--- src/rtl/param_traffic_light_controller.sv ---
// Highway / country-road intersection controller: parameterised dwell times,
// min/max country green with timeout pulse, and a night flashing mode.
module param_traffic_light_controller #(
  parameter int CNT_W    = 8,
  parameter int T_YEL    = 3,
  parameter int T_RED    = 2,
  parameter int T_HW_MIN = 8,
  parameter int T_CR_MIN = 2,
  parameter int T_CR_MAX = 16,
  parameter int T_FLASH  = 4
) (
  input  logic       clk,
  input  logic       clear,
  input  logic       X,
  input  logic       flash,
  output logic [1:0] HW,
  output logic [1:0] CR,
  output logic [2:0] state,
  output logic       cr_tmo
);

  typedef enum logic [2:0] {
    HW_G   = 3'd0,
    HW_Y   = 3'd1,
    AR1    = 3'd2,
    CR_G   = 3'd3,
    CR_Y   = 3'd4,
    AR2    = 3'd5,
    FLASH  = 3'd6,
    UNUSED = 3'd7
  } state_e;

  typedef enum logic [1:0] {
    LAMP_RED = 2'b00,
    LAMP_YEL = 2'b01,
    LAMP_GRN = 2'b10,
    LAMP_OFF = 2'b11
  } lamp_e;

  // Dwell exit points: a state held T cycles leaves on the edge where timer == T-1.
  localparam logic [CNT_W-1:0] YEL_LAST    = CNT_W'(T_YEL - 1);
  localparam logic [CNT_W-1:0] RED_LAST    = CNT_W'(T_RED - 1);
  localparam logic [CNT_W-1:0] HW_MIN_LAST = CNT_W'(T_HW_MIN - 1);
  localparam logic [CNT_W-1:0] CR_MIN_LAST = CNT_W'(T_CR_MIN - 1);
  localparam logic [CNT_W-1:0] CR_MAX_LAST = CNT_W'(T_CR_MAX - 1);
  localparam logic [CNT_W-1:0] FLASH_LAST  = CNT_W'(T_FLASH - 1);
  localparam logic [CNT_W-1:0] TIMER_MAX   = '1;

  state_e           state_q, state_d;
  logic [CNT_W-1:0] timer_q, timer_d;
  logic             phase_q, phase_d;
  logic             cr_tmo_q, cr_tmo_d;
  lamp_e            hw_lamp, cr_lamp;

  // State register.
  // NOTE: sequential state uses non-blocking (<=) so every flop samples the
  // pre-edge values; blocking here would create order-dependent simulation.
  always_ff @(posedge clk) begin
    state_q  <= state_d;
    timer_q  <= timer_d;
    phase_q  <= phase_d;
    cr_tmo_q <= cr_tmo_d;
  end

  // Next-state, dwell timer and blink phase.
  always_comb begin
    // NOTE: every variable gets a default before any branch; a path that
    // leaves one unassigned would infer a latch.
    state_d  = state_q;
    timer_d  = (timer_q == TIMER_MAX) ? timer_q : timer_q + 1'b1;
    phase_d  = phase_q;
    cr_tmo_d = 1'b0;

    if (clear) begin
      state_d = HW_G;
      phase_d = 1'b0;
    end else if (flash && state_q != FLASH) begin
      state_d = FLASH;
      phase_d = 1'b0;
    end else begin
      unique case (state_q)
        HW_G: if (X && timer_q >= HW_MIN_LAST) state_d = HW_Y;
        HW_Y: if (timer_q == YEL_LAST)         state_d = AR1;
        AR1:  if (timer_q == RED_LAST)         state_d = CR_G;
        CR_G: begin
          if ((!X && timer_q >= CR_MIN_LAST) || timer_q == CR_MAX_LAST) begin
            state_d = CR_Y;
            // With X low the minimum is already met, so only X high marks a timeout.
            cr_tmo_d = X;
          end
        end
        CR_Y: if (timer_q == YEL_LAST)         state_d = AR2;
        AR2:  if (timer_q == RED_LAST)         state_d = HW_G;
        FLASH: begin
          if (!flash) begin
            state_d = AR2;
            phase_d = 1'b0;
          end else if (timer_q == FLASH_LAST) begin
            phase_d = ~phase_q;
            timer_d = '0;
          end
        end
        default: state_d = AR2;
      endcase
    end

    if (clear || state_d != state_q) timer_d = '0;
  end

  // Lamp decode depends only on registered state and phase.
  always_comb begin
    hw_lamp = LAMP_RED;
    cr_lamp = LAMP_RED;
    unique case (state_q)
      HW_G:  hw_lamp = LAMP_GRN;
      HW_Y:  hw_lamp = LAMP_YEL;
      CR_G:  cr_lamp = LAMP_GRN;
      CR_Y:  cr_lamp = LAMP_YEL;
      FLASH: begin
        hw_lamp = phase_q ? LAMP_OFF : LAMP_YEL;
        cr_lamp = phase_q ? LAMP_OFF : LAMP_RED;
      end
      default: ;
    endcase
  end

  assign HW     = hw_lamp;
  assign CR     = cr_lamp;
  assign state  = state_q;
  assign cr_tmo = cr_tmo_q;

  // Never show GREEN/YELLOW on both roads, and the timeout pulse only accompanies CR_Y.
  a_no_conflict: assert property (@(posedge clk) disable iff (clear)
    !((HW == LAMP_GRN || HW == LAMP_YEL) && (CR == LAMP_GRN || CR == LAMP_YEL)));
  a_tmo_in_cr_y: assert property (@(posedge clk) disable iff (clear)
    cr_tmo |-> state_q == CR_Y);

endmodule
--- config.mk ---
export PLATFORM = asap7
export DESIGN_NAME = param_traffic_light_controller
export DESIGN_NICKNAME = d
export VERILOG_FILES = /design/src/rtl/param_traffic_light_controller.sv
export SDC_FILE = /design/constraint.sdc
export NUM_CORES = 1
export LEC_CHECK = 0
export ABC_AREA = 1
export BUFFER_PORTS_ARGS = -buffer_cell BUFx2_ASAP7_75t_R
export CAP_MARGIN = 10
export CORE_MARGIN = 0.75
export CORE_UTILIZATION = 37
export CORNER = BC
export CTS_BUF_LIST = BUFx2_ASAP7_75t_R
export CTS_CLUSTER_DIAMETER = 25
export DETAILED_ROUTE_END_ITERATION = 7
export GPL_ROUTABILITY_DRIVEN = 1
export GPL_TIMING_DRIVEN = 1
export HOLD_SLACK_MARGIN = 15.0
export PLACE_DENSITY_LB_ADDON = 0.12
export SLEW_MARGIN = 20
export SYNTH_ARGS = -nofsm -noshare
export SYNTH_HDL_FRONTEND = slang
export SYNTH_SLANG_ARGS = --single-unit
--- constraint.sdc ---
# times in ps, capacitances in fF
create_clock -name clk -period 240 [get_ports clk]
set_input_delay 12 -clock clk [delete_from_list [all_inputs] [get_ports clk]]
set_output_delay 12 -clock clk [all_outputs]
set_load 10 [all_outputs]
Yosys cells after proc, flatten, opt, wreduce, memory -nomap -nowiden --
Index checks and enable logic that the tools add are counted.
Word-level totals: flip-flop bits (word level) 13, logic and storage cells 56
Cells by class: $add $sub $neg 1, $lt $le $gt $ge 2, equal/unequal tests 14, multiplexer cells 22, bitwise logic cells 3, reductions and logical operators 10
Operators with widths (count):
- $mux W8 | 6
- $mux W3 | 9
- $pmux W3 S7 | 1
- $eq A8 B2 Y1 const B | 2
- $pmux W2 S3 | 2
- $eq A3 B3 Y1 const B | 3
- $add A8 B1 Y8 const B | 1
- $eq A8 B1 Y1 const B | 1
- $eq A8 B4 Y1 const B | 1
- $eq A8 B8 Y1 const B | 1
- $ge A8 B1 Y1 const B | 1
- $ge A8 B3 Y1 const B | 1
- $eq A3 B2 Y1 const B | 2
- $mux W2 | 2
- $reduce_or A4 Y1 | 1
- $eq A3 B1 Y1 const B | 1
- $logic_and A1 B1 Y1 | 3
- $logic_not A3 Y1 | 1
- $ne A3 B3 Y1 | 1
- $ne A3 B3 Y1 const B | 1
- $not A1 Y1 | 3
- $logic_or A1 B1 Y1 | 2
- $mux W1 | 2
- $ne A2 B1 Y1 const B | 1
- 3 further kinds | 3

Depth between registers and ports, before layout --
Gate-level depths: netlist (run 1).
depth in word-level cells 9, depth in mapped cells 13, mapped depth without buffers 11

Worst setup path before layout (run 1) --
OpenSTA, ideal clock, no wires.
path type register -> register, start point register timer_q[5], end point register timer_q[0], library setup time 11.9 ps, data arrival time 203.5 ps, required time 228.1 ps, path slack 24.6 ps, cell stages (with the launch flop) 12, buffers on the path 1, clock period less this slack 215.4 ps, cell sequence DFFHQNx1 NAND2x2 NOR2x2 NAND2x2 OAI21x1 NAND3x1 INVx1 OAI21x1 NOR2x1 OAI21x1 BUFx4f NOR3x1
On the way: word-level cells in the longest chain between the ends 9
Ends and longest elaborated chain:
- start: declaration | line 50 | logic [CNT_W-1:0] timer_q, timer_d;
- start signal: assignment | line 60 | timer_q <= timer_d;
- $ge A8 B1 Y1 | line 86 | if ((!X && timer_q >= CR_MIN_LAST) || timer_q == CR_MAX_LAST) begin
- $logic_and A1 B1 Y1 | line 86
- $logic_or A1 B1 Y1 | line 86
- $mux W3 | line 86
- $pmux W3 S7 | line 81 | unique case (state_q)
- $mux W3 | line 77 | end else if (flash && state_q != FLASH) begin
- $mux W3 | line 74 | if (clear) begin
- $ne A3 B3 Y1 | line 107 | if (clear || state_d != state_q) timer_d = '0;
- $logic_or A1 B1 Y1 | line 107
Parallel ways exist; a longest one is shown, timed or not. A chain may end at the register's enable or synchronous reset.

Worst setup path after layout (run 1) --
start point register state_q[0], in the netlist state[0], end point register timer_q[0]
On the way: word-level cells in the longest chain between the ends 6
Ends and longest elaborated chain:
- start: declaration | line 49 | state_e state_q, state_d;
- start signal: assignment | line 59 | state_q <= state_d;
- $eq A3 B3 Y1 (tied with other cells) | line 81
- $pmux W3 S7 / $logic_and A1 B1 Y1 (equally long branches) | line 81, 77
- $mux W3 | line 77
- $mux W3 | line 74
- $ne A3 B3 Y1 | line 107
- $logic_or A1 B1 Y1 | line 107
Parallel ways exist; a longest one is shown, timed or not.

==> impl_metrics.py, run 1 <==
metrics = {
    "flow_run": {
        "cap_violations": 0,
    },
    "sta": {
        "setup_slack_ps": 15.9,
        "slew_headroom": 0.776,
        "tightest_slew_ps": 71.8,
        "period_share": 0.934,
        "fmax_mhz": 4460,
        "fin_skew_ps": 2.07,
        "setup_violations": 0,
        "rsz0062_at_grt": "no",
        "hold_viol": 0,
        "totalNegativeSetupSlack_ps": 0,
        "drv_slew": 0,
        "period_needed_ps": 224,
    },
    "die": {
        "die_area_um2": 70.6,
        "fp.dieH_um": 8.41,
        "rows": 25,
        "fp.coreArea_um2": 46.3,
        "io_pins": 12,
        "start_util": 0.381,
        "die_x_um": 8.41,
    },
    "power": {
        "p_sw_uw": 79.9,
        "finalPower_uw": 212,
        "p_leak_uw": 0.0131,
        "cellPowerDensity_mw_per_mm2": 10300,
        "combPwrFrac": 0.344,
        "switching_share": 0.376,
        "vdd_drop_max_v": 0.00229,
        "pwr-share-seq": 0.424,
        "p_int_uw": 133,
        "power_frac_clock": 0.232,
    },
    "place": {
        "port_buffers": 11,
        "hpwl_um": 264,
        "dp_slack_ps": 17.6,
        "gp_congestion": 0.560,
    },
    "critical_path": {
        "r2r_slack_ps": 16,
        "r2r-start": "state[0]",
        "crit_type": "reg -> reg",
        "worstSetupStartpointType": "register",
        "crit_chain": "INVx5 -> NAND2x2 -> NOR2x1 -> OAI21x1 -> NAND2x1 -> NOR2x1 -> NAND2x1 -> OAI21x1 -> NOR2x1 -> OAI21x1 -> BUFx6f -> NOR3x1",
        "worstReg2RegEnd": "timer_q[0]",
        "crit_slowest_cell": "DFFHQNx1",
        "cp_max_fo": 8,
        "rr_worst_depth": 12,
        "end_kind": "register",
        "critPathMaxStageDelay_ps": 65,
        "critPathArrivalTime_ps": 245,
        "crit_required_ps": 261,
        "crit_path_start": "state[0]",
    },
    "clocking": {
        "cts_setup_buffers": 0,
        "cts_buffer_depth": 2,
        "numCtsBuffers": 3,
        "clock_latency_ps": 31,
        "cts.clk_slew.worst_paths_ps": 18,
        "cts_root_buf": "BUFx2",
        "clock-sinks": 13,
        "cts_resized": 0,
        "cts_tree": "built",
        "h-tree-depth": 1,
    },
    "synthesis": {
        "synth-main-ff-cell": "DFFHQNx1",
        "syn_inst": 151,
        "synth_area_um2": 17.6,
        "synth_top_cell_area_share": 0.215,
        "yosysMostFrequentCell": "INVx1",
        "synthArstFlopShare": 0,
        "synthTopCellsByArea": "DFFHQNx1 (21%), NAND2x1 (9.4%), AOI21x1 (9.3%)",
        "syn_area_per_cell_um2": 0.117,
        "syn_nets": 155,
        "yosys_warnings": 1,
        "synth_commonest_cells": "INVx1 (22), NAND2x1 (19), AOI21x1 (14), NOR2x1 (14), DFFHQNx1 (13)",
        "synth_seq_cells": 13,
        "yosys.area.top_type": "DFFHQNx1",
        "synth_cell_type_count": 29,
        "synth-seq-area-share": 0.215,
    },
    "min_path": {
        "hold_depth": 4,
        "min_path_type": "in -> reg",
        "hold_path_end": "state[2]",
        "hold_start": "clear",
    },
    "routing": {
        "dr.pass1.iters": 2,
        "wire_per_inst_um": 1.38,
        "post-route-drc-count": 0,
        "num_vias": 1234,
        "drt-total-wl_um": 310,
        "ant_nets": 0,
        "via_per_inst": 5.51,
        "drtIter0Drc": 17,
    },
    "final_layout": {
        "drive_gt1_frac": 0.322,
        "diodes": 0,
        "nNetsFinal": 179,
        "area_growth_pct": 17.2,
    },
    "global_route": {
        "grt_max_degree": 9,
        "grt_pass1_vias": 1150,
        "gr-total-overflow": 0,
        "grt_pass1_wl_um": 511,
        "grt.total_usage": 0.0587,
    },
    "outcome": {
        "status": "finished clean",
    },
}
## layout make-up
cell class,count,area [um^2]
clock buffers,4,0.292
fillers,274,25.6
inverters,30,1.57
multi-input cells,104,11.7
flip-flops and latches,13,3.79
well taps,50,1.46
repair buffers,23,1.84
## placed cells by master (no fill, tap or decap), types with 3 or more instances in the layout
| cell type | Yosys | final |
|---|---|---|
| DFFHQNx1 | 13 | 13 |
| AND3x1 | 3 | 3 |
| NOR2x1 | 14 | 14 |
| AND2x2 | 4 | 4 |
| NAND3x1 | 4 | 4 |
| AOI21x1 | 14 | 14 |
| INVx1 | 22 | 22 |
| AND3x2 | 3 | 3 |
| NOR3x1 | 9 | 9 |
| OAI21x1 | 7 | 7 |
| AO21x1 | 8 | 8 |
| BUFx3 | 0 | 6 |
| INVx2 | 5 | 5 |
| NAND2x1 | 19 | 19 |
| NAND2x2 | 6 | 6 |
| BUFx2 | 0 | 20 |
## worst max-delay path by stage
stage	endpoint	slack [ps]	cells after the start
global placement	timer_q[2]	19	12
CTS	timer_q[3]	15	12
detailed placement	timer_q[3]	18	12
global route	timer_q[3]	3	12
finish	timer_q[0]	16	12
floorplan	timer_q[0]	25	11
## through the flow
stage               instances  hold slack (ps)   util  instance area (um^2)
floorplan                 151             8.06      -                  17.6
global placement          215             26.2  0.432                  20.0
detailed placement        215             26.5  0.432                  20.0
CTS                       224             16.9  0.447                  20.7
global route              224             17.4  0.447                  20.7
finish                    224             17.9  0.447                  20.7
## power groups by stage
stage | registers, uW | logic [uW] | clock network (uW)
4_1_cts | 90.2 | 73.4 | 50.5
2_1_floorplan | 89.7 | 64.8 | 0
5_1_grt | 90.3 | 76.3 | 52.4
3_3_place_gp | 93.1 | 71.3 | 0
3_5_place_dp | 93.2 | 71.3 | 0
6_report | 90.1 | 73.1 | 49.2
## repair_timing
item                                    in CTS  in global routing
hold buffers                                 5                  0
endpoints found under the hold margin        4                  0
endpoints found under the setup margin       0                  0
## registers in the layout (all words and copies together), names as in the netlist
name,flops
cr_tmo,1
timer_q,8
state,3
phase_q,1
## logic make-up (layout without fill, tap and decap cells)
| group | after synthesis | in the layout | share of synthesized area |
|---|---|---|---|
| AO/OA/AOI/OAI | 33 | 33 | 0.207 |
| XOR/XNOR | 3 | 3 | 0.0281 |
| buffers and inverters | 34 | 57 | 0.121 |
| flip-flops | 13 | 13 | 0.215 |
| AND/OR/NAND/NOR | 68 | 68 | 0.429 |
## layer usage
layer | track usage | wire length, um | up-vias
M6 | 0 | 0 | 0
M5 | 0.00695 | 3 | 0
M7 | 0 | 0 | -
M4 | 0.0222 | 19 | 5
M3 | 0.129 | 166 | 47
M2 | 0.123 | 121 | 657
M1 | - | - | 525
## worst max-delay path: cells and delay by family, from the launching register on
family          cells  cell delay (ps)
flops               1               65
simple gates        7               79
compound gates      3               32
buf+inv             2               32
No activity file was read; power rests on OpenSTA's default activity.
==> run 2, diff against run 1 <==
--- a/config.mk
+++ b/config.mk
@@ -17,7 +17,7 @@
 export GPL_ROUTABILITY_DRIVEN = 1
 export GPL_TIMING_DRIVEN = 1
 export HOLD_SLACK_MARGIN = 15.0
-export PLACE_DENSITY_LB_ADDON = 0.12
+export PLACE_DENSITY = 0.63
 export SLEW_MARGIN = 20
 export SYNTH_ARGS = -nofsm -noshare
 export SYNTH_HDL_FRONTEND = slang
==> run 2 against run 1 <==
Setup slack worse by 1.2 ps. Via count hardly changed. Global-route usage is 0.32 points higher. Cell area hardly changed. Critical endpoint is now timer_q[3]. Largest power group unchanged.
==> impl_metrics.py, run 2 (synthesis gave the netlist of run 1 again) <==
metrics = {
    "outcome": {
        "status": "finished clean",
    },
    "clocking": {
        "cts.clk_slew.worst_paths_ps": 17,
        "numCtsBuffers": 3,
        "cts_tree": "built",
        "clock_latency_ps": 31,
        "h-tree-depth": 1,
        "cts_resized": 0,
        "clock-sinks": 13,
        "cts_setup_buffers": 0,
        "cts_root_buf": "BUFx2",
        "cts_buffer_depth": 2,
    },
    "final_layout": {
        "area_growth_pct": 17.1,
        "final_common_cell": "INVx1",
        "final_area_um2": 20.7,
        "diodes": 0,
        "largest_reg_flops": 8,
        "drive_gt1_frac": 0.322,
        "nNetsFinal": 179,
        "regArea_um2": 3.79,
        "layout_common_cells": "INVx1 (22), BUFx2 (21), NAND2x1 (19)",
        "regMostFlops": "timer_q",
        "multi_input_comb_area_um2": 11.7,
        "fillers": 256,
    },
    "sta": {
        "hold_viol": 0,
        "setup_violations": 0,
        "drv_slew": 0,
        "rsz0062_at_grt": "no",
        "slew_headroom": 0.774,
        "tightest_slew_ps": 72.4,
        "fmax_mhz": 4440,
        "totalNegativeSetupSlack_ps": 0,
        "fin_skew_ps": 2.03,
        "setup_slack_ps": 14.7,
        "period_needed_ps": 225,
        "period_share": 0.939,
    },
    "power": {
        "p_leak_uw": 0.0130,
        "cellPowerDensity_mw_per_mm2": 10300,
        "vdd_drop_max_v": 0.00162,
    },
    "place": {
        "dp_slack_ps": 18.5,
        "hpwl_um": 271,
        "port_buffers": 11,
        "gp_congestion": 0.593,
        "dpl_cell_area_um2": 19.9,
    },
    "global_route": {
        "grt_max_degree": 9,
        "grt.total_usage": 0.0619,
        "gr-total-overflow": 0,
        "grt_pass1_vias": 1183,
        "grt_pass1_wl_um": 532,
    },
    "routing": {
        "ant_nets": 0,
        "wire_per_inst_um": 1.42,
        "drt-total-wl_um": 318,
        "dr.pass1.iters": 4,
        "num_vias": 1233,
        "via_per_inst": 5.50,
        "post-route-drc-count": 0,
        "drtIter0Drc": 17,
    },
    "critical_path": {
        "crit_chain": "INVx5 -> NAND2x2 -> NOR2x1 -> OAI21x1 -> NAND2x1 -> NOR2x1 -> NAND2x1 -> OAI21x1 -> NOR2x1 -> OAI21x1 -> BUFx6f -> NOR3x1",
        "rr_worst_depth": 12,
        "cp_max_fo": 8,
        "crit_type": "reg -> reg",
        "critPathBufInv": 2,
        "crit_required_ps": 260,
        "end_kind": "register",
        "worstSetupStartpointType": "register",
        "cp.depth": 12,
        "critPathArrivalTime_ps": 246,
        "crit_slowest_cell": "DFFHQNx1",
        "crit_family": "simple AND/OR/NAND/NOR gates",
        "critPathMaxStageDelay_ps": 64,
    },
    "min_path": {
        "min_path_type": "in -> reg",
        "hold_depth": 4,
    },
    "die": {
        "fp.coreArea_um2": 46.3,
        "start_util": 0.381,
        "fp.dieH_um": 8.41,
        "die_x_um": 8.41,
        "rows": 25,
        "io_pins": 12,
        "die_area_um2": 70.6,
    },
    "flow_run": {
        "cap_violations": 0,
    },
}
## run 2: layout make-up
| type | instances | share of cell area |
|---|---|---|
| Inverter | 30 | 0.0762 |
| Timing Repair Buffer | 23 | 0.0882 |
| Tap cell | 50 | 0.0706 |
| Clock buffer | 4 | 0.0141 |
| Sequential cell | 13 | 0.183 |
| Multi-Input combinational cell | 104 | 0.567 |
## run 2: power breakdown
group,internal (uW),switching (uW),total (uW),leakage (uW)
clock,22.2,26.8,49.0,0.000174
sequential,84.4,5.73,90.1,0.00213
combinational,26.4,47.5,73.9,0.0107
total,133,80.1,213,0.0130
## run 2: path summary, 6_finish.rpt
path | from | endpoint | slack, ps
worst max register to register | state[0] | timer_q[3] | 15
worst max-delay path | state[0] | timer_q[3] | 15
worst min-delay path | X | cr_tmo | 20
worst min register to register | timer_q[7] | timer_q[6] | 62
## run 2: timing repair
item / 4_1_cts / 5_1_grt
endpoints found under the setup margin: 0 / 0
hold buffers: 6 / 0
endpoints found under the hold margin: 4 / 0
## run 2: metrics by stage
| step | util | cells | hold WS [ps] | total power [uW] |
|---|---|---|---|---|
| detailed placement | 0.431 | 214 | 25.7 | 164 |
| finish | 0.446 | 224 | 19.6 | 213 |
| global route | 0.446 | 224 | 17.8 | 220 |
| global placement | 0.431 | 214 | 25.8 | 164 |
| floorplan | - | 151 | 8.06 | 155 |
| CTS | 0.446 | 224 | 18.5 | 214 |
## run 2: worst register-to-register path, stage delays in order, from the launching register on
cell and delay (ps):
DFFHQNx1 64, INVx5 16, NAND2x2 11, NOR2x1 20, OAI21x1 13, NAND2x1 10
NOR2x1 9, NAND2x1 11, OAI21x1 11, NOR2x1 10, OAI21x1 9, BUFx6f 19
NOR3x1 11
## run 2: routing by layer
metal / wire length, um / up-vias / track usage
M7: 0 / - / 0
M1: - / 524 / -
M6: 0 / 0 / 0
M5: 6 / 0 / 0.0120
M2: 114 / 651 / 0.117
M4: 21 / 9 / 0.0253
M3: 176 / 49 / 0.142
==> run 3, diff against run 2 <==
--- a/config.mk
+++ b/config.mk
@@ -8,6 +8,8 @@
 export ABC_AREA = 1
 export BUFFER_PORTS_ARGS = -buffer_cell BUFx2_ASAP7_75t_R
 export CAP_MARGIN = 10
+export CELL_PAD_IN_SITES_DETAIL_PLACEMENT = 0
+export CELL_PAD_IN_SITES_GLOBAL_PLACEMENT = 1
 export CORE_MARGIN = 0.75
 export CORE_UTILIZATION = 37
 export CORNER = BC
@@ -17,8 +19,9 @@
 export GPL_ROUTABILITY_DRIVEN = 1
 export GPL_TIMING_DRIVEN = 1
 export HOLD_SLACK_MARGIN = 15.0
-export PLACE_DENSITY = 0.63
+export PLACE_DENSITY = 0.74
 export SLEW_MARGIN = 20
 export SYNTH_ARGS = -nofsm -noshare
 export SYNTH_HDL_FRONTEND = slang
 export SYNTH_SLANG_ARGS = --single-unit
+export TNS_END_PERCENT = 100
==> run 3 against run 2 <==
Clock skew is 0.13 ps lower. Sequential share of layout area is 0.065 points higher. Final cell count is 0.45% lower. Combinational power is 1% lower. Hold slack worse by 2.7 ps. Critical endpoint is now timer_q[0]. Non-clock buffer count is 1 lower. Flip-flop and latch count stayed put. Via count is 3.6% lower. Clock power is 2% lower. Fmax is 0.48% higher.
==> impl_metrics.py, run 3 (synthesis gave the netlist of run 1 again) <==
metrics = {
    "outcome": {
        "status": "finished clean",
    },
    "critical_path": {
        "crit_required_ps": 260,
        "crit_type": "reg -> reg",
        "r2r-start": "state[0]",
        "crit_family": "simple AND/OR/NAND/NOR gates",
        "worstSetupStartpointType": "register",
        "crit_slowest_cell": "DFFHQNx1",
        "critPathMaxStageDelay_ps": 64,
        "r2r_slack_ps": 16,
        "crit_path_start": "state[0]",
        "critPathBufInv": 2,
        "critPathArrivalTime_ps": 244,
        "crit_chain": "INVx5 -> NAND2x2 -> NOR2x1 -> OAI21x1 -> NAND2x1 -> NOR2x1 -> NAND2x1 -> OAI21x1 -> NOR2x1 -> OAI21x1 -> BUFx6f -> NOR3x1",
        "rr_worst_depth": 12,
        "cp_max_fo": 8,
        "end_kind": "register",
        "worstReg2RegEnd": "timer_q[0]",
    },
    "place": {
        "dpl_cell_area_um2": 19.9,
        "port_buffers": 11,
        "dp_slack_ps": 19.7,
        "gp_congestion": 0.563,
        "hpwl_um": 264,
    },
    "global_route": {
        "gr-total-overflow": 0,
        "grt.total_usage": 0.0575,
        "grt_pass1_vias": 1153,
        "grt_max_degree": 9,
        "grt_pass1_wl_um": 503,
    },
    "clocking": {
        "clock-sinks": 13,
        "cts_buffer_depth": 2,
        "cts_setup_buffers": 0,
        "numCtsBuffers": 3,
        "cts-hold-fix-buffers": 5,
        "cts_root_buf": "BUFx2",
        "cts.clk_slew.worst_paths_ps": 17,
        "cts_resized": 0,
        "clock_latency_ps": 30,
        "cts_tree": "built",
        "h-tree-depth": 1,
    },
    "sta": {
        "period_share": 0.934,
        "setup_violations": 0,
        "fin_skew_ps": 1.90,
        "drv_slew": 0,
        "slew_headroom": 0.773,
        "period_needed_ps": 224,
        "hold_viol": 0,
        "tightest_slew_ps": 72.8,
        "totalNegativeSetupSlack_ps": 0,
        "setup_slack_ps": 15.8,
        "rsz0062_at_grt": "no",
        "fmax_mhz": 4460,
    },
    "final_layout": {
        "regMostFlops": "timer_q",
        "diodes": 0,
        "final_area_um2": 20.6,
        "drive_gt1_frac": 0.318,
        "largest_reg_flops": 8,
        "layout_common_cells": "INVx1 (22), BUFx2 (20), NAND2x1 (19)",
        "area_growth_pct": 16.7,
        "fillers": 243,
        "final_common_cell": "INVx1",
        "nNetsFinal": 178,
    },
    "power": {
        "p_leak_uw": 0.0129,
        "vdd_drop_max_v": 0.00161,
        "cellPowerDensity_mw_per_mm2": 10300,
    },
    "die": {
        "start_util": 0.381,
        "fp.dieH_um": 8.41,
        "io_pins": 12,
        "die_x_um": 8.41,
        "fp.coreArea_um2": 46.3,
        "rows": 25,
        "die_area_um2": 70.6,
    },
    "min_path": {
        "hold_path_end": "state[2]",
        "hold_depth": 4,
        "hold_start": "clear",
        "min_path_type": "in -> reg",
    },
    "routing": {
        "drtIter0Drc": 19,
        "num_vias": 1189,
        "via_per_inst": 5.33,
        "wire_per_inst_um": 1.35,
        "post-route-drc-count": 0,
        "drt-total-wl_um": 301,
        "ant_nets": 0,
        "dr.pass1.iters": 3,
    },
    "flow_run": {
        "cap_violations": 0,
    },
}
-- run 3: cell count changes in the layout (fill, tap and decap cells not counted) --
cell / before / now
BUFx2: 21 / 20
-- run 3: layout make-up --
class / count / area (um^2) / area share
sequential: 13 / 3.79 / 0.184
multi-input combinational: 104 / 11.7 / 0.569
timing repair buffer: 22 / 1.75 / 0.0850
clock buffer: 4 / 0.292 / 0.0142
tap: 50 / 1.46 / 0.0708
inverter: 30 / 1.57 / 0.0765
-- run 3: metal layers --
layer | GRT usage | wire length (um) | up-vias
M1 | - | - | 522
M2 | 0.121 | 113 | 622
M3 | 0.126 | 160 | 37
M4 | 0.0222 | 26 | 8
M5 | 0.00632 | 2 | 0
M6 | 0 | 0 | 0
M7 | 0 | 0 | -
-- run 3: through the flow --
| step | util | total power, uW | hold WS [ps] | instances |
|---|---|---|---|---|
| finish | 0.445 | 211 | 16.9 | 223 |
| global route | 0.445 | 218 | 16.9 | 223 |
| CTS | 0.445 | 213 | 16.1 | 223 |
| detailed placement | 0.431 | 164 | 26.1 | 214 |
| global placement | 0.431 | 164 | 25.8 | 214 |
| floorplan | - | 155 | 8.06 | 151 |
-- run 3: power by group --
part           leakage (uW)  total, uW  internal (uW)  switching (uW)
registers           0.00213       90.3           84.4            5.90
clock network      0.000174       48.1           22.1            26.0
logic                0.0106       72.9           26.1            46.9
total                0.0129        211            133            78.7
-- run 3: worst max-delay path by stage --
stage | endpoint | depth (start not counted)
6_report | timer_q[0] | 12
5_1_grt | timer_q[0] | 12
4_1_cts | timer_q[0] | 12
3_5_place_dp | timer_q[0] | 12
3_3_place_gp | timer_q[1] | 12
2_1_floorplan | timer_q[0] | 11
-- run 3: tightest hold or removal path, delay by kind of cell --
family                 cells  cell delay (ps)
AOI/OAI and AO/OA          1                9
buffers and inverters      3               38
